File: src/rtl/switch_input_reader.sv
// switch_input_reader: synchronised, debounced switch/confirm inputs served as memory-mapped CPU loads
module switch_input_reader #(
  parameter int          SW_WIDTH  = 16,
  parameter int          DB_CYCLES = 1000000,
  parameter logic [31:0] BASE_ADDR = 32'hFFFF_FFF0
) (
  input  logic                clk,
  input  logic                rst,
  input  logic [SW_WIDTH-1:0] sw_in,
  input  logic                confirm_in,
  input  logic                rd_en,
  input  logic [31:0]         addr,
  output logic [31:0]         rd_data,
  output logic                rd_valid,
  output logic                confirm_pending
);
  localparam int HALF = SW_WIDTH / 2;
  localparam int CW   = $clog2(DB_CYCLES);
  logic [SW_WIDTH-1:0] sw_s1, sw_s2, sw_prev, sw_stable;
  logic [CW-1:0]       sw_cnt, cf_cnt;
  logic                cf_s1, cf_s2, cf_prev, cf_stable;
  logic                sw_inc, sw_take, cf_inc, cf_take, cf_rise;
  logic                pending, overflow, hit, status_rd;
  logic [3:0]          off;
  logic [31:0]         sel;
  // The counter only runs while sync2 differs from stable and held its value last cycle.
  // Taking at DB_CYCLES-2 means stable updates on the edge the count would reach DB_CYCLES-1.
  always_comb begin
    sw_inc    = sw_s2 != sw_stable && sw_s2 == sw_prev;
    sw_take   = sw_inc && sw_cnt == CW'(DB_CYCLES - 2);
    cf_inc    = cf_s2 != cf_stable && cf_s2 == cf_prev;
    cf_take   = cf_inc && cf_cnt == CW'(DB_CYCLES - 2);
    cf_rise   = cf_take && cf_s2;
    off       = addr[3:0] - BASE_ADDR[3:0];
    hit       = addr[31:4] == BASE_ADDR[31:4] && off[0] && off <= 4'hB;
    status_rd = rd_en && hit && off == 4'hB;
    sel = off == 4'h1 ? 32'(sw_stable) :
          off == 4'h3 ? 32'($signed(sw_stable[SW_WIDTH-1:HALF])) :
          off == 4'h5 ? 32'(sw_stable[SW_WIDTH-1:HALF]) :
          off == 4'h7 ? 32'(sw_stable[2:0]) :
          off == 4'h9 ? 32'(sw_stable[HALF-1:0]) :
                        {30'd0, overflow, pending};
  end
  always_ff @(posedge clk) begin
    if (rst) begin
      sw_s1     <= '0;
      sw_s2     <= '0;
      sw_prev   <= '0;
      sw_stable <= '0;
      sw_cnt    <= '0;
      cf_s1     <= 1'b0;
      cf_s2     <= 1'b0;
      cf_prev   <= 1'b0;
      cf_stable <= 1'b0;
      cf_cnt    <= '0;
      pending   <= 1'b0;
      overflow  <= 1'b0;
      rd_data   <= '0;
      rd_valid  <= 1'b0;
    end else begin
      sw_s1     <= sw_in;
      sw_s2     <= sw_s1;
      sw_prev   <= sw_s2;
      sw_cnt    <= sw_inc && !sw_take ? sw_cnt + 1'b1 : '0;
      sw_stable <= sw_take ? sw_s2 : sw_stable;
      cf_s1     <= confirm_in;
      cf_s2     <= cf_s1;
      cf_prev   <= cf_s2;
      cf_cnt    <= cf_inc && !cf_take ? cf_cnt + 1'b1 : '0;
      cf_stable <= cf_take ? cf_s2 : cf_stable;
      // A status read returns the pre-edge value; a press landing on the same edge survives the clear.
      pending   <= status_rd ? cf_rise : pending | cf_rise;
      overflow  <= status_rd ? 1'b0 : overflow | (cf_rise & pending);
      rd_valid  <= rd_en && hit;
      rd_data   <= rd_en && hit ? sel : rd_data;
    end
  end
  assign confirm_pending = pending;
endmodule

File: config.mk
export PLATFORM = ihp-sg13g2
export DESIGN_NAME = switch_input_reader
export DESIGN_NICKNAME = d
export VERILOG_FILES = /design/src/rtl/switch_input_reader.sv
export SDC_FILE = /design/constraint.sdc
export NUM_CORES = 1
export LEC_CHECK = 0
export BUFFER_PORTS_ARGS = -buffer_cell sg13g2_buf_2
export CORE_MARGIN = 18
export CORE_UTILIZATION = 45
export CTS_CLUSTER_DIAMETER = 40
export DETAILED_ROUTE_END_ITERATION = 16
export PLACE_DENSITY = 0.65
export SYNTH_ARGS = -nofsm -noshare
export SYNTH_HDL_FRONTEND = slang
export SYNTH_SLANG_ARGS = --single-unit
export TNS_END_PERCENT = 20
File: constraint.sdc
create_clock -name clk -period 1.6 [get_ports clk]
set_input_delay 0.16 -clock clk [delete_from_list [all_inputs] [get_ports clk]]
set_output_delay 0.16 -clock clk [all_outputs]
set_load 0.005 [all_outputs]
Yosys cells after proc, flatten, opt, wreduce, memory -nomap -nowiden
Index checks and enable logic that the tools add are counted.

word-level totals
  register bits after elaboration = 143
  input port bits = 52
  output and inout port bits = 34
  logic and storage cells = 57

cells by class
  $add $sub $neg = 2
  order comparisons = 1
  eq/ne operators = 13
  multiplexer cells = 6
  bitwise operators = 5
  reductions and logical operators = 16

operators with widths
  kind                   number
  $mux 32                2
  $add 20x1->20 const B  2
  $eq 20x20->1 const B   2
  $eq 28x28->1 const B   1
  $mux 8                 3
  $eq 16x16->1           1
  $ne 16x16->1           1
  $logic_and 1x1->1      11
  $eq 4x3->1 const B     2
  $eq 4x4->1 const B     2
  $reduce_or 2->1        3
  $eq 4x1->1 const B     1
  $eq 4x2->1 const B     1
  $le 4x4->1 const B     1
  $logic_not 1->1        2
  $not 1->1              2
  $or 1x1->1             2
  $and 1x1->1            1
  $eq 1x1->1             1
  $mux 1                 1
  $ne 1x1->1             1

Longest topological paths before layout
Gate-level depths: netlist of the first run.

  depth after elaboration = 7
  mapped depth = 8
  gate-level depth less buffers = 5

Least setup slack after synthesis of the first run
OpenSTA, ideal clock, no wires.

  path kind = register to register
  from = register sw_cnt[3]
  to = register sw_stable[1]
  setup time = 0.118 ns
  arrival time = 1.064 ns
  required time = 1.482 ns
  setup slack = 0.418 ns
  cell stages (with the launch flop) = 8
  buffers on the path = 2
  clock period less this slack = 1.182 ns
  cell sequence = dfrbpq_1 -> nand4_1 -> nor2_2 -> and4_1 -> nand3_1 -> buf_4 -> buf_16 -> mux2_1

on the way
  word-level cells in the longest chain between the ends = 2

ends and longest elaborated chain
  element                 RTL line  text
  from (decl)             20        logic [CW-1:0] sw_cnt, cf_cnt;
  from (signal assigned)  64        sw_cnt <= sw_inc && !sw_take ? sw_cnt + 1'b1 : '0;
  $eq 20x20->1            30        sw_take = sw_inc && sw_cnt == CW'(DB_CYCLES - 2);
  $logic_and 1x1->1       30
  to (signal assigned)    65        sw_stable <= sw_take ? sw_s2 : sw_stable;
  to (decl)               19        logic [SW_WIDTH-1:0] sw_s1, sw_s2, sw_prev, sw_stable;

No other way between the ends.
A chain may end at the register's enable or synchronous reset.

Worst setup path after layout of the first run
  from = register sw_cnt[3]
  to = register sw_cnt[13]

on the way
  word-level cells in the longest chain between the ends = 6
  elaborated cells between the ends (all ways) = 7
  classes of those cells = 1 x add/sub; 1 x eq/ne; 1 x bitwise; 4 x reduce/logical

ends and longest elaborated chain
  element
  branches (longest 6 deep; another with $add 20x1->20)

Parallel ways; which one is timed is not known.

==> qor.csv, run 1 <==
stage,metric,value,unit
route,vias per cell,5.18,
min_path,Hold Crit Class,in -> reg,
route,DRC errors left,0,
worst_setup_path,crit start category,register,
job,reported max-cap violation count,0,
sta,RSZ-0062 raised after global routing,no,
floorplan,IO Count,86,
synth,post-synthesis sequential area ratio,57.5,%
worst_setup_path,crit path to,sw_cnt[13],
worst_setup_path,Crit Path Class,reg -> reg,
global_route,first-pass GRT wire length,29.4,mm
clock_tree,"Reg clk slew, reported paths",0.02,ns
clock_tree,CTS H-Tree Depth,5,
worst_setup_path,Worst R2R Path Depth,6,
clock_tree,Worst-Skew Late Latency,0.37,ns
sta,final worst path period share,90.9,%
floorplan,Die W,192,um
finish,Util after Layout,60.8,%
synth,Cells after Synth,576,
outcome,status,finished with violations,
global_route,grt total ovfl,0,
finish,fillers,1176,
finish,Layout Cells excl Fill,840,
sta,min Tclk post-route,1.45,ns
worst_setup_path,Worst EP required,1.84,ns
placed_design,Post-Place Setup Slack,0.101,ns
placed_design,IO buf count,85,
worst_setup_path,R2R Setup Slk,0.15,ns
synth,post-synthesis register bit count,128,
sta,worst rel slew slack,86.6,%
power,maximum VDD drop,0.0133,V
sta,setup TNS,0,ns
sta,Max Transition Viols Final,0,
power,Tot Pwr,8.74,mW
power,Pleak,673,nW
route,Routed Antenna Nets,0,
synth,Synth Flop Type,dfrbpq_1,
placed_design,post-DP HPWL,14.3,mm
route,WL Metal3,8.14,mm
floorplan,Initial Util,46.5,%
synth,Mapped Area,10900,sq um
finish,Layout area overhead,30.6,%
placed_design,Placed Cells,772,
global_route,overall routing resource usage,6.99,%
worst_setup_path,Buf/Inv on CP,1,
sta,"Setup violations, final",0,
worst_setup_path,slowest CP cell,nand4_1,
floorplan,die height,192,um
worst_setup_path,Critical Path Start,sw_cnt[3],
clock_tree,Root Driver,buf_8,
finish,Final Net Count,894,
worst_setup_path,Crit path depth,6,
synth,Synth cell types,33,
floorplan,Die ar.,36700,sq um
worst_setup_path,worst-path cell chain,"nand4_1, nor4_2, buf_1, nand4_1, xor2_1, nor2_1",
synth,syn avg cell area,18.9,sq um
global_route,vias in the first global route,4611,
route,drt first pass iters,4,
clock_tree,CTS buffer count,49,
sta,Worst Max-Slew Pin Slew,0.337,ns
route,initial DRC count,188,
outcome,failing checks,fanout limit,
floorplan,# rows,40,
worst_setup_path,critical path peak fanout,8,
clock_tree,CTS Buffer Depth,3,
sta,fmax,688,MHz
worst_setup_path,most frequent CP cell,nand4_1,
route,via count,4351,
route,Wirelength per Cell,22.0,um
sta,"Hold Vio Cnt, Final",0,
sta,final setup margin,0.146,ns
finish,n_diodes,0,
floorplan,core area,23400,sq um
worst_setup_path,r2r startpoint,sw_cnt[3],
finish,share of post-route cells with drive strength above 1,17.5,%
worst_setup_path,type of element capturing the critical path,register,
sta,max-fanout violation count,1,
worst_setup_path,"slowest stage delay, CP",0.30,ns
floorplan,tap cell count,0,
global_route,initial antenna violation count,0,
route,Metal2 Wirelength,10.1,mm
worst_setup_path,RR Endpoint,sw_cnt[13],
route,final WL,18.5,mm
route,WL Metal4,275,um
worst_setup_path,family with the most delay on the worst path,simple AND/OR/NAND/NOR gates,
clock_tree,CTS tree,done,
placed_design,Final Wtd Congestion,0.489,
power,PwrDens,614,nW/um^2
sta,Setup Skew,0.00495,ns
global_route,largest net degree at the start of global routing,17,
synth,Synth Warn #,1,
clock_tree,clk sinks,128,
clock_tree,CTS resizes,0,
worst_setup_path,"Arr. time, crit path",1.70,ns
==> layout by cell type, fill, tap and decap left out, drive strengths merged <==
| cell | Yosys | routed |
|---|---|---|
| a21oi | 28 | 28 |
| a221oi | 2 | 2 |
| a22oi | 9 | 9 |
| and2 | 11 | 11 |
| and3 | 2 | 2 |
| and4 | 8 | 8 |
| buf | 49 | 168 |
| dfrbpq | 128 | 128 |
| dlygate4sd3 | 0 | 18 |
| inv | 9 | 9 |
| mux2 | 17 | 17 |
| nand2 | 28 | 28 |
| nand2b | 6 | 6 |
| nand3 | 17 | 17 |
| nand3b | 1 | 1 |
| nand4 | 30 | 30 |
| nor2 | 50 | 50 |
| nor2b | 71 | 71 |
| nor3 | 5 | 5 |
| nor4 | 11 | 11 |
| o21ai | 5 | 5 |
| or2 | 15 | 15 |
| or3 | 3 | 3 |
| or4 | 1 | 1 |
| tiehi | 1 | 128 |
| xnor2 | 27 | 27 |
| xor2 | 42 | 42 |
==> power by group <==
part | internal [mW] | switching (mW) | total [mW]
Combinational | 0.113 | 0.116 | 0.230
Clock | 2.96 | 1.15 | 4.11
Sequential | 4.39 | 0.0161 | 4.41
==> cell type report <==
| cell class | count | area (sq um) | share of cell area (%) |
|---|---|---|---|
| multi-input combinational | 389 | 4120 | 28.9 |
| inverter | 9 | 49.0 | 0.344 |
| sequential | 128 | 6270 | 44.0 |
| clock buffer | 49 | 1500 | 10.6 |
| timing repair buffer | 137 | 1370 | 9.64 |
| tie | 128 | 929 | 6.52 |
==> per-layer routing <==
metal / vias up / part of all wire [%] / global-route usage, %
Metal5: - / 0 / 0
Metal4: 0 / 1.5 / 0.134
Metal3: 61 / 44 / 10.9
Metal2: 1865 / 55 / 17.7
Metal1: 2425 / - / -
==> worst min path at each step <==
| stage | start | endpoint | slack [ns] | cells past startpoint |
|---|---|---|---|---|
| after CTS | addr[0] | rd_data[0] | 0.03 | 3 |
| after global routing | addr[0] | rd_data[0] | 0.02 | 3 |
| after floorplan | cf_s1 | cf_s2 | 0.25 | 1 |
| final | addr[0] | rd_data[0] | 0.05 | 3 |
| after detailed placement | sw_s1[12] | sw_s2[12] | 0.25 | 1 |
| after global placement | sw_s1[0] | sw_s2[0] | 0.25 | 1 |
==> worst register-to-register path, delay by kind of cell (launching register included) <==
family | cells | stage delay [ns]
and+or+nand+nor | 4 | 0.77
buffers and inverters | 1 | 0.22
DFF | 1 | 0.21
xor gates and xnor gates | 1 | 0.12
==> stage by stage <==
step | hold WS, ns | cell area, sq um
after global routing | 0.0246 | 14200
final | 0.0495 | 14200
after detailed placement | 0.251 | 12400
after CTS | 0.0272 | 14200
after global placement | 0.249 | 12400
after floorplan | 0.246 | 11800
==> sequential cells by signal (all words and copies together) (netlist names), 16 cells and up <==
register and flops:
sw_stable 16, cf_cnt 20, sw_prev 16, sw_cnt 20, rd_data 17, sw_s2 16
sw_s1 16
==> synthesized netlist by cell type (all sizes together), types with 3 or more instances <==
| cell | n | area [sq um] |
|---|---|---|
| a22oi | 9 | 97.6 |
| nand2b | 6 | 54.4 |
| and2 | 11 | 99.8 |
| nor3 | 5 | 52.6 |
| o21ai | 5 | 45.4 |
| or3 | 3 | 38.1 |
| nor2b | 71 | 644 |
| nor2 | 50 | 370 |
| xnor2 | 27 | 392 |
| buf | 49 | 466 |
| nand2 | 28 | 203 |
| or2 | 15 | 136 |
| nor4 | 11 | 131 |
| xor2 | 42 | 610 |
| nand3 | 17 | 154 |
| and4 | 8 | 116 |
| a21oi | 28 | 254 |
| nand4 | 30 | 327 |
| dfrbpq | 128 | 6270 |
| inv | 9 | 49.0 |
| mux2 | 17 | 308 |
==> logic make-up after synthesis <==
family,count (synthesis),share of synthesized area (%)
flip-flops,128,57.5
AO/OA/AOI/OAI,44,3.91
XOR/XNOR,69,9.18
buffers and inverters,58,4.72
AND/OR/NAND/NOR,259,21.8
other,1,0.0665
multiplexers,17,2.83
==> what timing repair did <==
item / in CTS / in global routing
hold buffers: 18 / 0
setup buffers: 0 / 1
endpoints found under the hold margin: 19 / 0
endpoints found under the setup margin: 0 / 19
Note: power is estimated with default switching activity, not from simulation.
==> inputs of run 2 (changes only) <==
--- a/config.mk
+++ b/config.mk
@@ -5,12 +5,12 @@
 export SDC_FILE = /design/constraint.sdc
 export NUM_CORES = 1
 export LEC_CHECK = 0
-export BUFFER_PORTS_ARGS = -buffer_cell sg13g2_buf_2
 export CORE_MARGIN = 18
 export CORE_UTILIZATION = 45
 export CTS_CLUSTER_DIAMETER = 40
 export DETAILED_ROUTE_END_ITERATION = 16
-export PLACE_DENSITY = 0.65
+export DONT_BUFFER_PORTS = 1
+export PLACE_DENSITY = 0.61
 export SYNTH_ARGS = -nofsm -noshare
 export SYNTH_HDL_FRONTEND = slang
 export SYNTH_SLANG_ARGS = --single-unit
==> run 2 against run 1 <==
Net effect: total power fell by 0.12%; routed wire length rose by 0.35%; non-clock buffer count fell by 68; utilization fell by 2.1 points; clock-buffer cell count did not move; clock power barely moved; flip-flop and latch count did not move; highest routed layer is now Metal5; critical path type unchanged; final area fell by 3.5%; sequential share of layout area rose by 1.6 points; critical path depth did not move; the run still ends with fanout limit unresolved.
==> qor.csv, run 2 (synthesized netlist as in run 1, its figures left out) <==
stage,metric,value,unit,change
outcome,status,finished with violations,,unchanged
outcome,failing checks,fanout limit,,unchanged
sta,min Tclk post-route,1.49,ns,was 1.45 ns
power,Pleak,694,nW,was 673 nW
power,PwrDens,635,nW/um^2,was 614 nW/um^2
route,Routed Antenna Nets,0,,unchanged
finish,"leading cell types in the layout, fill and taps excluded","dfrbpq_1, tiehi, nor2b_1",,"was dfrbpq_1, tiehi, buf_2"
worst_setup_path,worst-path cell chain,"xor2_1, nor4_1, nand4_1, nand3_1, buf_1, mux2_1",,"was nand4_1, nor4_2, buf_1, nand4_1, xor2_1, nor2_1"
floorplan,die height,192,um,unchanged
clock_tree,CTS buffer count,49,,unchanged
sta,"Hold Vio Cnt, Final",0,,unchanged
power,Combinational Power Share,2.4,%,was 2.6%
placed_design,IO buf count,0,,was 85
sta,worst rel slew slack,86.5,%,was 86.6%
sta,Max Transition Viols Final,0,,unchanged
sta,fmax,671,MHz,was 688 MHz
power,Clock power frac,47.2,%,was 47.0%
floorplan,core area,23400,sq um,unchanged
worst_setup_path,"slowest stage delay, CP",0.24,ns,was 0.30 ns
sta,"Setup violations, final",0,,unchanged
route,vias per cell,5.43,,was 5.18
min_path,Hold Crit Class,in -> reg,,unchanged
sta,setup TNS,0,ns,unchanged
finish,Final Net Count,826,,was 894
route,initial DRC count,191,,was 188
power,maximum VDD drop,0.0110,V,was 0.0133 V
route,drt first pass iters,4,,unchanged
clock_tree,"Reg clk slew, reported paths",0.02,ns,about the same
global_route,first-pass GRT wire length,28.9,mm,was 29.4 mm
worst_setup_path,Buf/Inv on CP,1,,unchanged
floorplan,tap cell count,0,,unchanged
worst_setup_path,slowest CP cell,buf_1,,was nand4_1
finish,Layout Cells excl Fill,772,,was 840
placed_design,post-DP HPWL,12.7,mm,was 14.3 mm
global_route,grt total ovfl,0,,unchanged
route,Wirelength per Cell,24.0,um,was 22.0 um
global_route,initial antenna violation count,0,,unchanged
worst_setup_path,family with the most delay on the worst path,simple AND/OR/NAND/NOR gates,,unchanged
power,net switching power,1.28,mW,about the same
power,Int Pwr,7.45,mW,was 7.46 mW
floorplan,Initial Util,46.5,%,unchanged
clock_tree,CTS H-Tree Depth,5,,unchanged
finish,Largest regs,"cf_cnt x20, sw_cnt x20, rd_data x17",,unchanged
clock_tree,Worst-Skew Late Latency,0.37,ns,about the same
placed_design,Final Wtd Congestion,0.487,,was 0.489
route,final WL,18.6,mm,was 18.5 mm
clock_tree,CTS Buffer Depth,3,,unchanged
floorplan,Die ar.,36700,sq um,unchanged
floorplan,IO Count,86,,unchanged
worst_setup_path,crit start category,register,,unchanged
sta,max-fanout violation count,1,,unchanged
route,DRC errors left,0,,unchanged
worst_setup_path,"Arr. time, crit path",1.74,ns,was 1.70 ns
finish,fillers,1216,,was 1176
finish,Util after Layout,58.6,%,was 60.8%
finish,Layout area overhead,26.0,%,was 30.6%
sta,RSZ-0062 raised after global routing,no,,unchanged
global_route,overall routing resource usage,6.97,%,was 6.99%
global_route,vias in the first global route,4299,,was 4611
finish,share of post-route cells with drive strength above 1,7.38,%,was 17.5%
clock_tree,Post-CTS Setup Repair Bufs,0,,unchanged
power,sw frac,14.6,%,was 14.7%
sta,final worst path period share,93.1,%,was 90.9%
worst_setup_path,Worst EP required,1.85,ns,was 1.84 ns
clock_tree,CTS tree,done,,unchanged
worst_setup_path,Crit Path Class,reg -> reg,,unchanged
worst_setup_path,critical path peak fanout,7,,was 8
floorplan,# rows,40,,unchanged
placed_design,Placed Cells,674,,was 772
sta,Setup Skew,0.00656,ns,was 0.00495 ns
route,via count,4195,,was 4351
clock_tree,Root Driver,buf_8,,unchanged
power,Seq pwr share,50.5,%,was 50.4%
worst_setup_path,type of element capturing the critical path,register,,unchanged
global_route,largest net degree at the start of global routing,53,,was 17
job,reported max-cap violation count,0,,unchanged
finish,n_diodes,0,,unchanged
floorplan,Die W,192,um,unchanged
clock_tree,clk sinks,128,,unchanged
sta,Worst Max-Slew Pin Slew,0.339,ns,was 0.337 ns
run 2: stage by stage:
| step | setup WS (ns) | instance area [sq um] | total power, mW | hold WS [ns] |
|---|---|---|---|---|
| 4_1_cts | 0.0514 | 13700 | 8.78 | 0.00172 |
| 2_1_floorplan | 0.418 | 11800 | 4.56 | 0.246 |
| 3_5_place_dp | -0.00118 | 11500 | 4.56 | 0.250 |
| 5_1_grt | 0.00612 | 13700 | 8.97 | 0.0297 |
| 6_report | 0.110 | 13700 | 8.73 | 0.0113 |
| 3_3_place_gp | 0.00470 | 11500 | 4.56 | 0.248 |
run 2: timing repair:
action,in CTS,in global routing
pin swaps,0,0
setup endpoints to repair,9,8
endpoints found under the hold margin,69,0
hold buffers,40,0
resized for setup,1,1
run 2: final cells by class:
cell class                      count  area (sq um)  share of cell area [%]
Sequential cell                   128          6270                    45.6
Clock buffer                       49          1500                    10.9
Inverter                            9          49.0                   0.356
Timing Repair Buffer               69           869                    6.32
Multi-Input combinational cell    389          4130                    30.0
Tie cell                          128           929                    6.76
run 2: path summary, 6_finish.rpt:
kind	start	end	slack, ns	cells past startpoint
worst max-delay path	sw_stable[10]	sw_stable[5]	0.11	6
worst min-delay path	rst	cf_cnt[2]	0.01	2
worst max register to register	sw_stable[10]	sw_stable[5]	0.11	6
worst min register to register	sw_s1[5]	sw_s2[5]	0.25	1
run 2: worst reg2reg max path: stages, from the launching register on:
cell and delay (ns):
dfrbpq_1 0.20, xor2_1 0.12, nor4_1 0.22, nand4_1 0.23
nand3_1 0.15, buf_1 0.24, mux2_1 0.21
run 2: power groups by stage:
stage / logic, mW / clock network, mW / registers [mW]
floorplan: 0.125 / 0 / 4.43
global placement: 0.119 / 0 / 4.44
detailed placement: 0.120 / 0 / 4.44
CTS: 0.197 / 4.17 / 4.41
global route: 0.232 / 4.33 / 4.41
finish: 0.207 / 4.12 / 4.41
run 2: metal layers:
layer / global-route usage (%) / wire length [um] / up-vias
Metal3: 10.8 / 7880 / 67
Metal4: 0 / 387 / 4
Metal2: 17.9 / 10300 / 1828
Metal1: - / - / 2296
Metal5: 0 / 9 / -
==> inputs of run 3 (changes only) <==
--- a/config.mk
+++ b/config.mk
@@ -6,11 +6,11 @@
 export NUM_CORES = 1
 export LEC_CHECK = 0
 export CORE_MARGIN = 18
-export CORE_UTILIZATION = 45
+export CORE_UTILIZATION = 30
 export CTS_CLUSTER_DIAMETER = 40
 export DETAILED_ROUTE_END_ITERATION = 16
 export DONT_BUFFER_PORTS = 1
-export PLACE_DENSITY = 0.61
+export PLACE_DENSITY = 0.44
 export SYNTH_ARGS = -nofsm -noshare
 export SYNTH_HDL_FRONTEND = slang
 export SYNTH_SLANG_ARGS = --single-unit
==> run 3 against run 2 <==
Net effect: total power increased by 0.26%; maximum frequency is 2.4% higher; routed wire length grew 8.3%; die area increased by 40%; non-clock buffer count increased by 4; cell count grew 0.52%; critical path type unchanged; largest cell class unchanged; global-route usage shrank 1.7 points; the flow finishes with violations (hold timing, fanout limit).
==> qor.csv, run 3 (synthesized netlist as in run 1, its figures left out) <==
stage,metric,value,unit,change
outcome,status,finished with violations,,unchanged
outcome,failing checks,"hold timing, fanout limit",,was fanout limit
route,Metal2 Wirelength,10.9,mm,was 10.3 mm
route,WL Metal3,9.00,mm,was 7.88 mm
clock_tree,"Reg clk slew, reported paths",0.02,ns,about the same
clock_tree,CTS tree,done,,unchanged
clock_tree,CTS H-Tree Depth,5,,unchanged
placed_design,Final Wtd Congestion,0.538,,was 0.487
clock_tree,Worst-Skew Late Latency,0.37,ns,about the same
placed_design,Placed Cells,677,,was 674
sta,Setup Skew,0.0111,ns,was 0.00656 ns
global_route,initial antenna violation count,0,,unchanged
worst_setup_path,crit start category,register,,unchanged
floorplan,die height,227,um,was 192 um
sta,"Hold Vio Cnt, Final",2,,was 0
global_route,largest net degree at the start of global routing,45,,was 53
route,final WL,20.1,mm,was 18.6 mm
floorplan,core area,35900,sq um,was 23400 sq um
global_route,first-pass GRT wire length,30.6,mm,was 28.9 mm
power,Tot Pwr,8.75,mW,was 8.73 mW
min_path,Hold Crit Class,in -> reg,,unchanged
floorplan,# rows,50,,was 40
worst_setup_path,Worst EP required,1.85,ns,about the same
power,PwrDens,633,nW/um^2,was 635 nW/um^2
clock_tree,Root Driver,buf_8,,unchanged
power,Pleak,1460,nW,was 694 nW
finish,Layout Cells excl Fill,776,,was 772
route,Wirelength per Cell,25.9,um,was 24.0 um
route,drt first pass iters,4,,unchanged
route,initial DRC count,208,,was 191
clock_tree,Post-CTS Setup Repair Bufs,0,,unchanged
clock_tree,CTS buffer count,49,,unchanged
worst_setup_path,critical path peak fanout,8,,was 7
worst_setup_path,slowest CP cell,nand4_1,,was buf_1
power,maximum VDD drop,0.0121,V,was 0.0110 V
worst_setup_path,R2R Setup Slk,0.15,ns,was 0.11 ns
floorplan,tap cell count,0,,unchanged
worst_setup_path,"slowest stage delay, CP",0.25,ns,was 0.24 ns
global_route,overall routing resource usage,5.26,%,was 6.97%
route,WL Metal4,168,um,was 387 um
placed_design,IO buf count,0,,unchanged
sta,setup TNS,0,ns,unchanged
route,Routed Antenna Nets,0,,unchanged
finish,Final Net Count,830,,was 826
route,via count,4153,,was 4195
worst_setup_path,"Arr. time, crit path",1.70,ns,was 1.74 ns
worst_setup_path,worst-path cell chain,"xor2_1, nor4_1, nand4_1, nand3_1, buf_4, mux2_1",,"was xor2_1, nor4_1, nand4_1, nand3_1, buf_1, mux2_1"
finish,"leading cell types in the layout, fill and taps excluded","dfrbpq_1, tiehi, nor2b_1",,unchanged
route,vias per cell,5.35,,was 5.43
global_route,vias in the first global route,4413,,was 4299
sta,max-fanout violation count,2,,was 1
floorplan,IO Count,86,,unchanged
sta,min Tclk post-route,1.45,ns,was 1.49 ns
finish,Finished Cell Area,13800,sq um,was 13700 sq um
sta,Max Transition Viols Final,0,,unchanged
finish,fillers,2246,,was 1216
sta,Hold WS,-0.0282,ns,was 0.0113 ns
finish,share of post-route cells with drive strength above 1,7.60,%,was 7.38%
placed_design,DP Area,11600,sq um,was 11500 sq um
worst_setup_path,type of element capturing the critical path,register,,unchanged
finish,n_diodes,0,,unchanged
placed_design,post-DP HPWL,13.6,mm,was 12.7 mm
finish,Layout area overhead,26.8,%,was 26.0%
floorplan,Die ar.,51400,sq um,was 36700 sq um
finish,FF/Latch Area,6270,sq um,unchanged
global_route,grt total ovfl,0,,unchanged
job,reported max-cap violation count,0,,unchanged
sta,fmax,687,MHz,was 671 MHz
finish,Largest regs,"cf_cnt x20, sw_cnt x20, rd_data x17",,unchanged
sta,"Setup violations, final",0,,unchanged
sta,worst rel slew slack,86.7,%,was 86.5%
worst_setup_path,Crit Path Class,reg -> reg,,unchanged
clock_tree,clk sinks,128,,unchanged
clock_tree,CTS Buffer Depth,3,,unchanged
floorplan,Initial Util,30.4,%,was 46.5%
sta,Worst Max-Slew Pin Slew,0.335,ns,was 0.339 ns
floorplan,Die W,227,um,was 192 um
finish,area of the multi-input gates,4130,sq um,unchanged
route,DRC errors left,0,,unchanged
sta,final worst path period share,90.9,%,was 93.1%
==> run 3: cell types whose count changed in the layout (fill, tap and decap cells not counted), sizes merged <==
cell         before  now
buf              78   79
dlygate4sd3      40   43
==> run 3: worst paths after layout <==
| kind | from | to | cells after the start |
|---|---|---|---|
| max | sw_stable[9] | sw_stable[10] | 6 |
| min | rst | sw_stable[8] | 2 |
| max reg2reg | sw_stable[9] | sw_stable[10] | 6 |
| min reg2reg | sw_s1[12] | sw_s2[12] | 1 |
==> run 3: metrics by stage <==
step / setup WS [ns] / hold WS [ns] / utilization [%]
2_1_floorplan: 0.418 / 0.246 / -
3_3_place_gp: 0.0851 / 0.250 / 32.2
3_5_place_dp: 0.0876 / 0.249 / 32.2
4_1_cts: 0.0692 / 0.00906 / 38.2
5_1_grt: -0.0164 / 0.00666 / 38.5
6_report: 0.145 / -0.0282 / 38.5
==> run 3: layout make-up <==
type,instances,share of cell area [%]
Tie cell,128,6.72
Timing Repair Buffer,73,6.87
Multi-Input combinational cell,389,29.8
Inverter,9,0.354
Clock buffer,49,10.9
Sequential cell,128,45.3
==> run 3: repair_timing <==
action	CTS	global route
endpoints found under the setup margin	0	15
hold endpoints to repair	62	11
gates resized for setup	0	1
hold buffers	40	3
==> run 3: routing by layer <==
| metal | GRT usage, % | part of all wire [%] | up-vias |
|---|---|---|---|
| Metal1 | - | - | 2300 |
| Metal2 | 13.0 | 54 | 1824 |
| Metal3 | 8.51 | 45 | 27 |
| Metal4 | 0 | 0.84 | 2 |
| Metal5 | 0 | 0.035 | - |
==> run 3: critical path: cells and delay by family (launching register included) <==
| family | cells | cell delay, ns |
|---|---|---|
| xor+xnor | 1 | 0.13 |
| buf+inv | 1 | 0.18 |
| flops | 1 | 0.22 |
| simple gates | 3 | 0.64 |
| mux | 1 | 0.18 |
==> run 3: report_power, final <==
part	internal, mW	switching, mW
combinational	0.111	0.101
sequential	4.39	0.0166
clock	2.96	1.18
